File: config.mk
export PLATFORM = ihp-sg13g2
export DESIGN_NAME = proc_run_ctrl_flat
export DESIGN_NICKNAME = d
export VERILOG_FILES = /design/src/rtl/proc_run_ctrl_if.sv /design/src/rtl/proc_run_ctrl.sv /design/src/flat_wrapper.sv
export SDC_FILE = /design/constraint.sdc
export NUM_CORES = 1
export LEC_CHECK = 0
export BUFFER_PORTS_ARGS = -buffer_cell sg13g2_buf_2
export CORE_MARGIN = 20
export CORE_UTILIZATION = 35
export CTS_CLUSTER_SIZE = 6
export DETAILED_ROUTE_END_ITERATION = 10
export PLACE_DENSITY_LB_ADDON = 0.2
export SLEW_MARGIN = 25
export SYNTH_ARGS = -nofsm -noshare
export SYNTH_HDL_FRONTEND = slang
export SYNTH_SLANG_ARGS = --single-unit
File: constraint.sdc
create_clock -name clk -period 2 [get_ports clk]
set_input_delay 0.1 -clock clk [delete_from_list [all_inputs] [get_ports clk]]
set_output_delay 0.1 -clock clk [all_outputs]
set_load 0.05 [all_outputs]
File: src/rtl/proc_run_ctrl_if.sv
// Host load stream and instruction-memory write port of the run controller.
interface proc_run_ctrl_if #(
  parameter int ADDR_W = 9,
  parameter int DATA_W = 32
);
  logic              ld_valid;
  logic [DATA_W-1:0] ld_data;
  logic              ld_last;
  logic              ld_ready;
  logic              mem_we;
  logic [ADDR_W-1:0] mem_a;
  logic [DATA_W-1:0] mem_d;

  // controller side
  modport slave  (input  ld_valid, ld_data, ld_last,
                  output ld_ready, mem_we, mem_a, mem_d);
  // host / memory side
  modport master (output ld_valid, ld_data, ld_last,
                  input  ld_ready, mem_we, mem_a, mem_d);
endinterface

File: src/rtl/proc_run_ctrl.sv
// Load/run sequencer in front of the Proc core: streams a program into
// instruction memory, then runs exec until halt-PC, budget or abort.
module proc_run_ctrl #(
  parameter int ADDR_W    = 9,
  parameter int DATA_W    = 32,
  parameter int MAX_WORDS = 512,
  parameter int CYC_W     = 32
) (
  input  logic               clk,
  input  logic               rst,
  proc_run_ctrl_if.slave     bus,
  input  logic               start_load,
  input  logic               run_start,
  input  logic [CYC_W-1:0]   run_cycles,
  input  logic [31:0]        halt_pc,
  input  logic [31:0]        pc_in,
  input  logic               abort,
  output logic               exec,
  output logic               busy,
  output logic               done,
  output logic [1:0]         status,
  output logic [ADDR_W:0]    words_loaded,
  output logic [CYC_W-1:0]   cycles_run
);

  typedef enum logic [1:0] {S_IDLE, S_LOAD, S_RUN, S_DONE} state_e;

  localparam logic [1:0] ST_HALT   = 2'b00;
  localparam logic [1:0] ST_BUDGET = 2'b01;
  localparam logic [1:0] ST_OVF    = 2'b10;
  localparam logic [1:0] ST_ABORT  = 2'b11;
  // words_loaded doubles as the write address; this is the last legal slot
  localparam logic [ADDR_W:0] LAST_IDX = (ADDR_W+1)'(MAX_WORDS - 1);

  state_e              state_q, state_d;
  logic                ld_ready_q, ld_ready_d;
  logic                mem_we_q, mem_we_d;
  logic [ADDR_W-1:0]   mem_a_q, mem_a_d;
  logic [DATA_W-1:0]   mem_d_q, mem_d_d;
  logic                exec_q, exec_d;
  logic                busy_q, busy_d;
  logic                done_q, done_d;
  logic [1:0]          status_q, status_d;
  logic [ADDR_W:0]     words_q, words_d;
  logic [CYC_W-1:0]    cyc_q, cyc_d;
  logic [CYC_W-1:0]    budget_q, budget_d;
  logic [CYC_W-1:0]    cyc_inc;

  // Next-state and registered-output computation
  always_comb begin
    state_d    = state_q;
    ld_ready_d = 1'b0;
    mem_we_d   = 1'b0;
    mem_a_d    = mem_a_q;
    mem_d_d    = mem_d_q;
    exec_d     = 1'b0;
    status_d   = status_q;
    words_d    = words_q;
    cyc_d      = cyc_q;
    budget_d   = budget_q;
    cyc_inc    = (cyc_q == '1) ? cyc_q : cyc_q + 1'b1;

    case (state_q)
      S_IDLE, S_DONE: begin
        if (start_load) begin
          state_d    = S_LOAD;
          words_d    = '0;
          ld_ready_d = 1'b1;
        end else if (run_start) begin
          cyc_d    = '0;
          budget_d = run_cycles;
          if (run_cycles == '0) begin
            state_d  = S_DONE;
            status_d = ST_BUDGET;
          end else begin
            state_d = S_RUN;
            exec_d  = 1'b1;
          end
        end
      end
      S_LOAD: begin
        if (abort) begin
          state_d  = S_DONE;
          status_d = ST_ABORT;
        end else begin
          ld_ready_d = 1'b1;
          if (bus.ld_valid && ld_ready_q) begin
            mem_we_d = 1'b1;
            mem_a_d  = words_q[ADDR_W-1:0];
            mem_d_d  = bus.ld_data;
            words_d  = words_q + 1'b1;
            if (bus.ld_last) begin
              state_d    = S_IDLE;
              ld_ready_d = 1'b0;
            end else if (words_q == LAST_IDX) begin
              state_d    = S_DONE;
              status_d   = ST_OVF;
              ld_ready_d = 1'b0;
            end
          end
        end
      end
      S_RUN: begin
        // exec was high this cycle, so it is counted whatever ends the run
        cyc_d = cyc_inc;
        if (abort) begin
          state_d  = S_DONE;
          status_d = ST_ABORT;
        end else if (pc_in == halt_pc) begin
          state_d  = S_DONE;
          status_d = ST_HALT;
        end else if (cyc_inc == budget_q) begin
          state_d  = S_DONE;
          status_d = ST_BUDGET;
        end else begin
          exec_d = 1'b1;
        end
      end
      default: state_d = S_IDLE;
    endcase

    busy_d = (state_d == S_LOAD) || (state_d == S_RUN);
    done_d = (state_d == S_DONE);
  end

  // State and output registers with synchronous reset
  always_ff @(posedge clk) begin
    if (rst) begin
      state_q    <= S_IDLE;
      ld_ready_q <= 1'b0;
      mem_we_q   <= 1'b0;
      mem_a_q    <= '0;
      mem_d_q    <= '0;
      exec_q     <= 1'b0;
      busy_q     <= 1'b0;
      done_q     <= 1'b0;
      status_q   <= '0;
      words_q    <= '0;
      cyc_q      <= '0;
      budget_q   <= '0;
    end else begin
      state_q    <= state_d;
      ld_ready_q <= ld_ready_d;
      mem_we_q   <= mem_we_d;
      mem_a_q    <= mem_a_d;
      mem_d_q    <= mem_d_d;
      exec_q     <= exec_d;
      busy_q     <= busy_d;
      done_q     <= done_d;
      status_q   <= status_d;
      words_q    <= words_d;
      cyc_q      <= cyc_d;
      budget_q   <= budget_d;
    end
  end

  assign bus.ld_ready = ld_ready_q;
  assign bus.mem_we   = mem_we_q;
  assign bus.mem_a    = mem_a_q;
  assign bus.mem_d    = mem_d_q;
  assign exec         = exec_q;
  assign busy         = busy_q;
  assign done         = done_q;
  assign status       = status_q;
  assign words_loaded = words_q;
  assign cycles_run   = cyc_q;

endmodule

File: src/flat_wrapper.sv
// flat-port wrapper written by rule: the top's interface ports become plain ports
module proc_run_ctrl_flat 
#(
  parameter int ADDR_W    = 9,
  parameter int DATA_W    = 32,
  parameter int MAX_WORDS = 512,
  parameter int CYC_W     = 32
)
  (clk, rst, start_load, run_start, run_cycles, halt_pc, pc_in, abort, exec, busy, done, status, words_loaded, cycles_run, bus_ld_valid, bus_ld_data, bus_ld_last, bus_ld_ready, bus_mem_we, bus_mem_a, bus_mem_d);
  proc_run_ctrl_if #(.ADDR_W(ADDR_W), .DATA_W(DATA_W)) bus_i ();
  input  logic clk;
  input  logic rst;
  input  logic start_load;
  input  logic run_start;
  input  logic [CYC_W-1:0] run_cycles;
  input  logic [31:0] halt_pc;
  input  logic [31:0] pc_in;
  input  logic abort;
  output logic exec;
  output logic busy;
  output logic done;
  output logic [1:0] status;
  output logic [ADDR_W:0] words_loaded;
  output logic [CYC_W-1:0] cycles_run;
  input wire logic [$bits(bus_i.ld_valid)-1:0] bus_ld_valid;
  input wire logic [$bits(bus_i.ld_data)-1:0] bus_ld_data;
  input wire logic [$bits(bus_i.ld_last)-1:0] bus_ld_last;
  output wire logic [$bits(bus_i.ld_ready)-1:0] bus_ld_ready;
  output wire logic [$bits(bus_i.mem_we)-1:0] bus_mem_we;
  output wire logic [$bits(bus_i.mem_a)-1:0] bus_mem_a;
  output wire logic [$bits(bus_i.mem_d)-1:0] bus_mem_d;
  assign bus_i.ld_valid = bus_ld_valid;
  assign bus_i.ld_data = bus_ld_data;
  assign bus_i.ld_last = bus_ld_last;
  assign bus_ld_ready = bus_i.ld_ready;
  assign bus_mem_we = bus_i.mem_we;
  assign bus_mem_a = bus_i.mem_a;
  assign bus_mem_d = bus_i.mem_d;
  proc_run_ctrl #(.ADDR_W(ADDR_W), .DATA_W(DATA_W), .MAX_WORDS(MAX_WORDS), .CYC_W(CYC_W)) u_core (.clk(clk), .rst(rst), .bus(bus_i), .start_load(start_load), .run_start(run_start), .run_cycles(run_cycles), .halt_pc(halt_pc), .pc_in(pc_in), .abort(abort), .exec(exec), .busy(busy), .done(done), .status(status), .words_loaded(words_loaded), .cycles_run(cycles_run));
endmodule
==> results of run 1 <==
-- layout make-up --
type                    instances  area share, %
clock buffers                  52           7.42
clock inverters                 4          0.106
inverters                      21          0.564
multi-input cells             739           34.9
flip-flops and latches        124           29.7
tie cells                     124           4.37
repair buffers                502           23.0
-- power by group --
group / total, mW / switching, mW / internal [mW]
combinational: 0.890 / 0.512 / 0.378
sequential: 3.58 / 0.0750 / 3.51
clock: 3.34 / 0.952 / 2.39
-- timing repair --
action	in CTS	in global routing
gates resized for setup	3	8
hold endpoints to repair	66	0
hold buffers	66	0
endpoints found under the setup margin	6	6
pin swaps	8	17
setup buffers	3	4
-- placed cells by master, fill, tap and decap left out, types with 9 or more instances in the layout --
cell             n
dfrbpq_2        21
nand4_1         24
dfrbpq_1       103
nand2_1        186
a21o_1          12
dlygate4sd3_1   66
xnor2_1         19
buf_1          192
o21ai_1         75
a22oi_1         26
xor2_1          43
nor4_1          24
nor3_1          11
nor2_1          63
buf_8           34
nand3_1         29
buf_2          242
or3_1            9
a21oi_1        127
and2_1          16
tiehi          124
a221oi_1        11
inv_1           24
buf_16          16
-- cells by family after synthesis --
kind of cell	Yosys count	synth area share, %
muxes	6	0.761
xor gates and xnor gates	62	6.29
and+or+nand+nor	417	25.4
buffers and inverters	120	7.89
other	1	0.0507
AOI/OAI and AO/OA	254	17.1
DFF	124	42.5
-- per-layer routing --
layer | vias to the layer above | track usage, %
Metal3 | 230 | 13.6
Metal2 | 3907 | 24.3
Metal4 | 7 | 0.127
Metal5 | - | 0
Metal1 | 4535 | -
-- flip-flops by register name, indices dropped and copies added, names as in the netlist --
signal / count
u_core.words_loaded: 10
u_core.busy: 1
u_core.budget_q: 32
u_core.bus.mem_a: 9
u_core.cycles_run: 32
u_core.status: 2
u_core.bus.mem_we: 1
u_core.done: 1
u_core.bus.mem_d: 32
u_core.bus.ld_ready: 1
u_core.exec: 1
u_core.state_q: 2
-- how the worst min path moves through the flow --
stage	slack [ns]	to	startpoint
2_1_floorplan	0.21	u_core.budget_q[0]	run_cycles[0]
5_1_grt	0.07	u_core.done	start_load
6_report	0.11	u_core.state_q[1]	start_load
4_1_cts	0.06	u_core.done	start_load
3_5_place_dp	0.27	u_core.bus.mem_d[22]	bus_ld_data[22]
3_3_place_gp	0.27	u_core.bus.mem_d[2]	bus_ld_data[2]
-- Yosys cell counts, types with 8 or more instances --
cell type,n
buf_4,12
xor2_1,43
nor4_1,29
nand3_1,29
a22oi_1,26
or3_1,9
dfrbpq_1,124
o21ai_1,75
nand4_1,24
nor2_1,63
a21o_1,12
a221oi_1,11
inv_1,20
nor3_1,11
buf_8,12
buf_1,69
and2_1,16
xnor2_1,19
nor2b_1,8
a21oi_1,130
nand2_1,186
-- worst max-delay path, delay by kind of cell (launching register included) --
kind	cells	cell delay (ns)
AND/OR/NAND/NOR	7	1.35
AO/OA/AOI/OAI	3	0.40
flip-flops	1	0.18
buffers and inverters	1	0.12
==> flow_summary.ini, run 1 <==
[critical_path]
cp.arrival_ns = 2.39
crit_end = u_core.done
endpoint_kind = flop
critPathMaxStageDelay_ns = 0.33
rr_worst_depth = 11
required_ns = 2.23
crit_type = reg2reg
cp-start-kind = flop
slowest_stage = or4_2
reg2reg_setup_slack_ns = -0.16
path_max_fanout = 5
setup.worst_path.start = u_core.cycles_run[9]
r2r-end = u_core.done
r2r-start = u_core.cycles_run[9]
path_cells = nand4_1 -> or4_2 -> buf_4 -> nor3_2 -> a21oi_2 -> nor4_2 -> and4_1 -> nand4_1 -> nor4_2 -> o21ai_1 -> a221oi_1

[synth]
synth_warnings = 1
avgSynthCellArea_um2 = 14.5
synth_area_leaders = dfrbpq_1, nand2_1, a21oi_1
synth_flop_cell = dfrbpq_1
syn_inst = 984
synth_cell_types = 37
yosysSeqAreaShare_pct = 42.5
yosys.area.top_type_share_pct = 42.5
syn_area_um2 = 14300
post-synth-top-area-cell = dfrbpq_1
synth_seq_cells = 124

[finish]
final_area_um2 = 20600
stdcell_count = 1566
fin_util_pct = 51.9
final_nets = 1696
seqCellArea_um2 = 6110
antennaDiodeCount = 0
multi_input_area_um2 = 7170
drive_gt1_share_pct = 21.6
fillCellCount = 2354
area_growth_pct = 43.8

[run_status]
status = complete, but fails checks
violations = fanout limit, setup timing

[timing]
rsz0062_at_grt = yes
max_slew_margin_pct = 87.1
tightest_slew_ns = 0.323
post-route-worst-setup-slack_ns = -0.165
period_share_pct = 108
layout_min_cycle_time_ns = 2.16
finalSetupTns_ns = -0.821
drv_fanout = 1
setup_viol = 6
skew_ns = 0.0153
fin_hold_ws_ns = 0.105
max_freq_mhz = 462
finalHoldViolations = 0
slew_viol_final = 0

[placement]
io_buffers = 224
hpwl_um = 32800
gp_congestion = 0.576
dp_cells = 1438
placed_area_um2 = 17900
place_ws_ns = -0.240

[power_and_ir_drop]
irDropWorstVdd_mv = 13.8
p_leak_nw = 1300
power_mw = 7.81
power.density_nw_per_um2 = 380

[clock_network]
clock_sinks = 124
cts_made_buffers = 49
htreeDepth = 5
cts_buffer_depth = 3
cts_tree = done
cts_root_buf = buf_8
clk_latency_ns = 0.37
clk_pin_slew_ns = 0.03

[grt]
grt_start_max_net_pins = 17
grt_pass1_vias = 8898
grt.overflow.total = 0
grt_pass1_wl_um = 62200
antenna_found_initial = 0
grt_usage_pct = 9.21

[die]
core_area_um2 = 39600
die-area_um2 = 58700
io_pins = 225
start_util_pct = 36.1
fp.dieH_um = 242
rows = 52
taps = 0
dieWidth_um = 242

[worst_hold_path]
worstHoldPathCells = 4
hold_class = in2reg

[detailed_routing]
drt_first_pass_iters = 5
remaining_drc_errors = 0
routed-wl-metal3_um = 16800
wl_metal4_um = 1780
detail_route.iter0.violations = 492
drtAntennaViolNets = 0
wl_metal2_um = 22600
num_vias = 8679
wl_per_cell_um = 26.3
routed_wl_um = 41200
via_per_inst = 5.54
highest_layer = Metal5

[job]
maxCapViolations = 0
Note: power is estimated with default switching activity, not from simulation.
==> inputs of run 2 (changes only) <==
--- a/config.mk
+++ b/config.mk
@@ -5,13 +5,14 @@
 export SDC_FILE = /design/constraint.sdc
 export NUM_CORES = 1
 export LEC_CHECK = 0
+export ABC_AREA = 1
 export BUFFER_PORTS_ARGS = -buffer_cell sg13g2_buf_2
 export CORE_MARGIN = 20
 export CORE_UTILIZATION = 35
 export CTS_CLUSTER_SIZE = 6
 export DETAILED_ROUTE_END_ITERATION = 10
 export PLACE_DENSITY_LB_ADDON = 0.2
-export SLEW_MARGIN = 25
+export SLEW_MARGIN = 20
 export SYNTH_ARGS = -nofsm -noshare
 export SYNTH_HDL_FRONTEND = slang
 export SYNTH_SLANG_ARGS = --single-unit
==> run 2 against run 1 <==
  * Sequential share of layout area increased by 1.9 points
  * Cell count decreased by 7.7%
  * Core utilization increased by 3.2 points
  * Largest cell class is now flip-flops and latches
  * Wire length decreased by 19%
  * Maximum frequency decreased by 34%
  * Worst setup slack got worse by 1.1 ns
  * Die area decreased by 11%
  * Non-clock buffer count decreased by 45
  * Critical endpoint is now u_core.status[1]
  * Power decreased by 2.3%
  * The run still ends with fanout limit, setup timing unresolved
  * Clock skew decreased by 0.0098 ns
==> flow_summary.ini, run 2 <==
[run_status]
status = complete, but fails checks
violations = fanout limit, setup timing

[timing]
post-route-worst-setup-slack_ns = -1.29
setup_viol = 38
tightest_slew_ns = 0.404
max_freq_mhz = 304
drv_fanout = 1
finalSetupTns_ns = -28.23
period_share_pct = 165
max_slew_margin_pct = 83.9
finalHoldViolations = 0
rsz0062_at_grt = yes
slew_viol_final = 0
layout_min_cycle_time_ns = 3.29
fin_hold_ws_ns = 0.0190
skew_ns = 0.00554

[critical_path]
endpoint_kind = flop
reg2reg_setup_slack_ns = -1.29
r2r-end = u_core.status[1]
slowest_stage = dfrbpq_2
rr_worst_depth = 34
required_ns = 2.25
cp-start-kind = flop
cp.arrival_ns = 3.54
crit_type = reg2reg
path_max_fanout = 4
cp_common_cell = buf_1
critPathMaxStageDelay_ns = 0.18
r2r-start = u_core.cycles_run[1]

[synth]
avgSynthCellArea_um2 = 14.6
yosysSeqAreaShare_pct = 48.6
syn_inst = 856
synth.most_common_cell = a21oi_1
synth_flop_cell = dfrbpq_1
synth_warnings = 1
syn_area_um2 = 12500
synth_area_leaders = dfrbpq_1, a21oi_1, nand2_1
yosys.area.top_type_share_pct = 48.6
yosys-top-cells-count = a21oi_1, nand2_1, dfrbpq_1
post-synth-top-area-cell = dfrbpq_1
synth_seq_cells = 124
synth_cell_types = 28

[die]
taps = 0
dieWidth_um = 229
rows = 49
fp.dieH_um = 229
io_pins = 225
start_util_pct = 35.8
die-area_um2 = 52400
core_area_um2 = 34900

[power_and_ir_drop]
p_leak_nw = 1110
power.density_nw_per_um2 = 397
irDropWorstVdd_mv = 6.95
power_mw = 7.64

[grt]
antenna_found_initial = 0
grt_busiest_layer = Metal2
grt_pass1_vias = 7510
grt_start_max_net_pins = 17
grt_pass1_wl_um = 50300
grt.metal3_usage_pct = 13.3
metal4_usage_pct = 0
grt_usage_pct = 8.47
grt.overflow.total = 0
use_metal2_pct = 21.4

[finish]
drive_gt1_share_pct = 25.6
layout_commonest_cell = buf_2
antennaDiodeCount = 0
final_cell_mix = buf_2, buf_1, a21oi_1
final_nets = 1578
fillCellCount = 1975
multi_input_area_um2 = 5600
area_growth_pct = 53.9
seqCellArea_um2 = 6080

[detailed_routing]
drtAntennaViolNets = 0
num_vias = 7161
drt_first_pass_iters = 4
via_per_inst = 4.95
detail_route.iter0.violations = 318
routed_wl_um = 33500
wl_per_cell_um = 23.2
remaining_drc_errors = 0

[clock_network]
cts_made_buffers = 49
cts_buffer_depth = 3
htreeDepth = 5
clock_sinks = 124
cts_tree = done
clk_pin_slew_ns = 0.02
clk_latency_ns = 0.37
cts_root_buf = buf_8

[worst_hold_path]
hold_class = in2reg
min-delay-start = run_cycles[24]
holdPathEnd = u_core.budget_q[24]
worstHoldPathCells = 3

[job]
maxCapViolations = 0

[placement]
gp_congestion = 0.573
io_buffers = 224
hpwl_um = 26600
place_ws_ns = -1.29
## run 2: repair_timing
item,4_1_cts,5_1_grt
hold buffers,66,0
endpoints found under the setup margin,38,39
endpoints found under the hold margin,66,0
setup buffers,16,6
resized for setup,39,23
pin swaps,13,8
## run 2: per-layer routing
metal	vias to the layer above	routed length, um	part of all wire, %
Metal5	-	0	0
Metal4	0	785	2.3
Metal3	92	14300	43
Metal2	3111	18400	55
Metal1	3958	-	-
## run 2: area by class of cell
cell class / count / share of cell area, %
clock inverter: 4 / 0.113
multi-input combinational: 582 / 29.1
sequential: 124 / 31.6
tie: 124 / 4.68
inverter: 105 / 2.98
clock buffer: 50 / 7.85
timing repair buffer: 457 / 23.7
## run 2: worst max-delay path by stage
| stage | to | slack, ns | from | cells after the start |
|---|---|---|---|---|
| 6_report | u_core.status[1] | -1.29 | u_core.cycles_run[1] | 34 |
| 5_1_grt | u_core.done | -1.63 | u_core.cycles_run[1] | 32 |
| 4_1_cts | u_core.status[1] | -1.24 | u_core.cycles_run[1] | 27 |
| 3_5_place_dp | u_core.status[1] | -1.29 | u_core.cycles_run[3] | 27 |
| 3_3_place_gp | u_core.status[1] | -1.05 | u_core.cycles_run[3] | 26 |
| 2_1_floorplan | u_core.status[0] | -1.59 | u_core.cycles_run[1] | 26 |
## run 2: cells by family after synthesis
kind of cell,after synthesis,share of synthesized area (%)
other,1,0.0580
AO/OA/AOI/OAI,232,17.0
AND/OR/NAND/NOR,288,19.1
XOR/XNOR,62,7.20
buffers and inverters,149,8.07
flip-flops,124,48.6
## run 2: worst max-delay path, delay by kind of cell, from the launching register on
kind	cells	cell delay [ns]
AND/OR/NAND/NOR	22	1.98
buffers and inverters	11	0.91
flip-flops	1	0.18
AO/OA/AOI/OAI	1	0.09
## run 2: per-stage QoR
stage | util [%] | instances | cell area, um2
floorplan | - | 979 | 13400
detailed placement | 46.4 | 1308 | 16200
global placement | 46.4 | 1308 | 16200
global route | 55.1 | 1446 | 19200
finish | 55.1 | 1446 | 19200
CTS | 54.7 | 1441 | 19100
## run 2: power by group
part | internal, mW | total [mW] | switching [mW]
clock network | 2.38 | 3.33 | 0.951
logic | 0.326 | 0.763 | 0.437
registers | 3.50 | 3.54 | 0.0390
==> inputs of run 3 (changes only) <==
--- a/config.mk
+++ b/config.mk
@@ -8,7 +8,7 @@
 export ABC_AREA = 1
 export BUFFER_PORTS_ARGS = -buffer_cell sg13g2_buf_2
 export CORE_MARGIN = 20
-export CORE_UTILIZATION = 35
+export CORE_UTILIZATION = 48
 export CTS_CLUSTER_SIZE = 6
 export DETAILED_ROUTE_END_ITERATION = 10
 export PLACE_DENSITY_LB_ADDON = 0.2
==> run 3 against run 2 <==
  * The flow still finishes with violations (fanout limit, setup timing)
  * Via count grew 9.3%
  * Maximum frequency grew 6.0%
  * Wire length grew 10%
  * Clock-buffer cell count is the same
  * Critical path type unchanged
  * Largest cell class unchanged
  * Largest power group unchanged
==> flow_summary.ini, run 3 (synthesized netlist as in run 2, its figures left out) <==
[detailed_routing]
detail_route.iter0.violations = 575
via_per_inst = 5.43
remaining_drc_errors = 0
drtAntennaViolNets = 0
wl_per_cell_um = 25.6
num_vias = 7826
routed_wl_um = 36900
drt_first_pass_iters = 5

[die]
start_util_pct = 50.2
dieWidth_um = 201
die-area_um2 = 40600
rows = 41
fp.dieH_um = 201
taps = 0
io_pins = 225
core_area_um2 = 24900

[critical_path]
endpoint_kind = flop
required_ns = 2.24
critPathMaxStageDelay_ns = 0.19
path_max_fanout = 8
crit_buf_inv = 2
slowest_stage = dfrbpq_2
crit_type = reg2reg
cp-start-kind = flop
critical-path-top-delay-family = simple AND/OR/NAND/NOR gates
cp.arrival_ns = 3.35

[power_and_ir_drop]
power.switching_mw = 1.48
power.internal_mw = 6.21
p_seq_share_pct = 46.1
switching_share_pct = 19.2
power_mw = 7.69
p_comb_share_pct = 10.3
p_leak_nw = 508
p_clk_share_pct = 43.6
irDropWorstVdd_mv = 12.3
power.density_nw_per_um2 = 395

[timing]
rsz0062_at_grt = yes
period_share_pct = 155
max_slew_margin_pct = 81.4
tightest_slew_ns = 0.467
fin_hold_ws_ns = 0.0300
setup_viol = 38
finalHoldViolations = 0
layout_min_cycle_time_ns = 3.11
post-route-worst-setup-slack_ns = -1.11
drv_fanout = 1
slew_viol_final = 0
skew_ns = 0.00641
max_freq_mhz = 322

[finish]
antennaDiodeCount = 0
final_nets = 1574
fillCellCount = 1036
area_growth_pct = 55.7
drive_gt1_share_pct = 28.6
layout_commonest_cell = buf_2
final_cell_mix = buf_2, buf_1, tiehi

[grt]
grt_pass1_wl_um = 54000
antenna_found_initial = 0
grt_start_max_net_pins = 17
grt.overflow.total = 0
grt_usage_pct = 11.8
grt_pass1_vias = 7726

[clock_network]
cts_buffer_depth = 3
cts_made_buffers = 49
clk_pin_slew_ns = 0.02
cts_tree = done
clock_sinks = 124
htreeDepth = 5
clk_latency_ns = 0.37
cts_root_buf = buf_8

[run_status]
status = complete, but fails checks
violations = fanout limit, setup timing

[job]
maxCapViolations = 0

[placement]
gp_congestion = 0.574
hpwl_um = 26000
io_buffers = 224

[worst_hold_path]
hold_class = in2reg
[run 3: cell types whose count changed in the layout (fill, tap and decap cells not counted), sizes merged]
| cell | delta |
|---|---|
| buf | -5 |
| dlygate4sd3 | +1 |
[run 3: stage by stage]
step                      util [%]  area, um2  worst slack (ns)  TNS, ns  cells
after floorplan                  -      13400             -1.59   -42.45    979
after global placement        65.0      16200            -0.946   -17.95   1312
after detailed placement      65.0      16200             -1.05   -21.39   1312
after CTS                     76.7      19100             -1.06   -21.59   1438
after global routing          78.1      19500             -1.49   -34.78   1442
final                         78.1      19500             -1.11   -23.44   1442
[run 3: timing repair]
action	CTS	global route
resized for setup	52	65
hold buffers	67	0
endpoints found under the setup margin	38	39
setup buffers	7	8
pin swaps	10	10
hold endpoints to repair	70	0
[run 3: path summary, 6_finish.rpt]
path	slack, ns	depth (start not counted)	from	to
hold reg to reg	0.31	2	u_core.budget_q[16]	u_core.budget_q[16]
setup / recovery	-1.11	26	u_core.cycles_run[1]	u_core.status[0]
setup reg to reg	-1.11	26	u_core.cycles_run[1]	u_core.status[0]
hold / removal	0.03	4	abort	u_core.bus.ld_ready
[run 3: power groups by stage]
stage | combinational (mW) | sequential, mW | clock, mW
2_1_floorplan | 0.333 | 3.62 | 0
3_3_place_gp | 0.632 | 3.57 | 0
3_5_place_dp | 0.641 | 3.57 | 0
4_1_cts | 0.735 | 3.55 | 3.35
5_1_grt | 0.854 | 3.55 | 3.50
6_report | 0.790 | 3.55 | 3.35
[run 3: area by class of cell]
cell class	instances	area (um2)	share of cell area [%]
Clock inverter	4	21.8	0.112
Timing Repair Buffer	453	4620	23.7
Clock buffer	50	1510	7.76
Tie cell	124	900	4.62
Multi-Input combinational cell	582	5770	29.6
Inverter	105	573	2.94
Sequential cell	124	6080	31.2
[run 3: metal layers]
layer	track usage [%]	vias to the layer above	wire length, um	part of all wire [%]
Metal3	16.2	333	13800	37
Metal4	0.672	2	2270	6.2
Metal2	32.3	3547	20900	56
Metal5	0	-	2	0.0054
Metal1	-	3944	-	-
[run 3: worst min-delay path, delay by kind of cell]
kind	cells	cell delay, ns
simple gates	2	0.11
buf+inv	1	0.07
compound gates	1	0.06
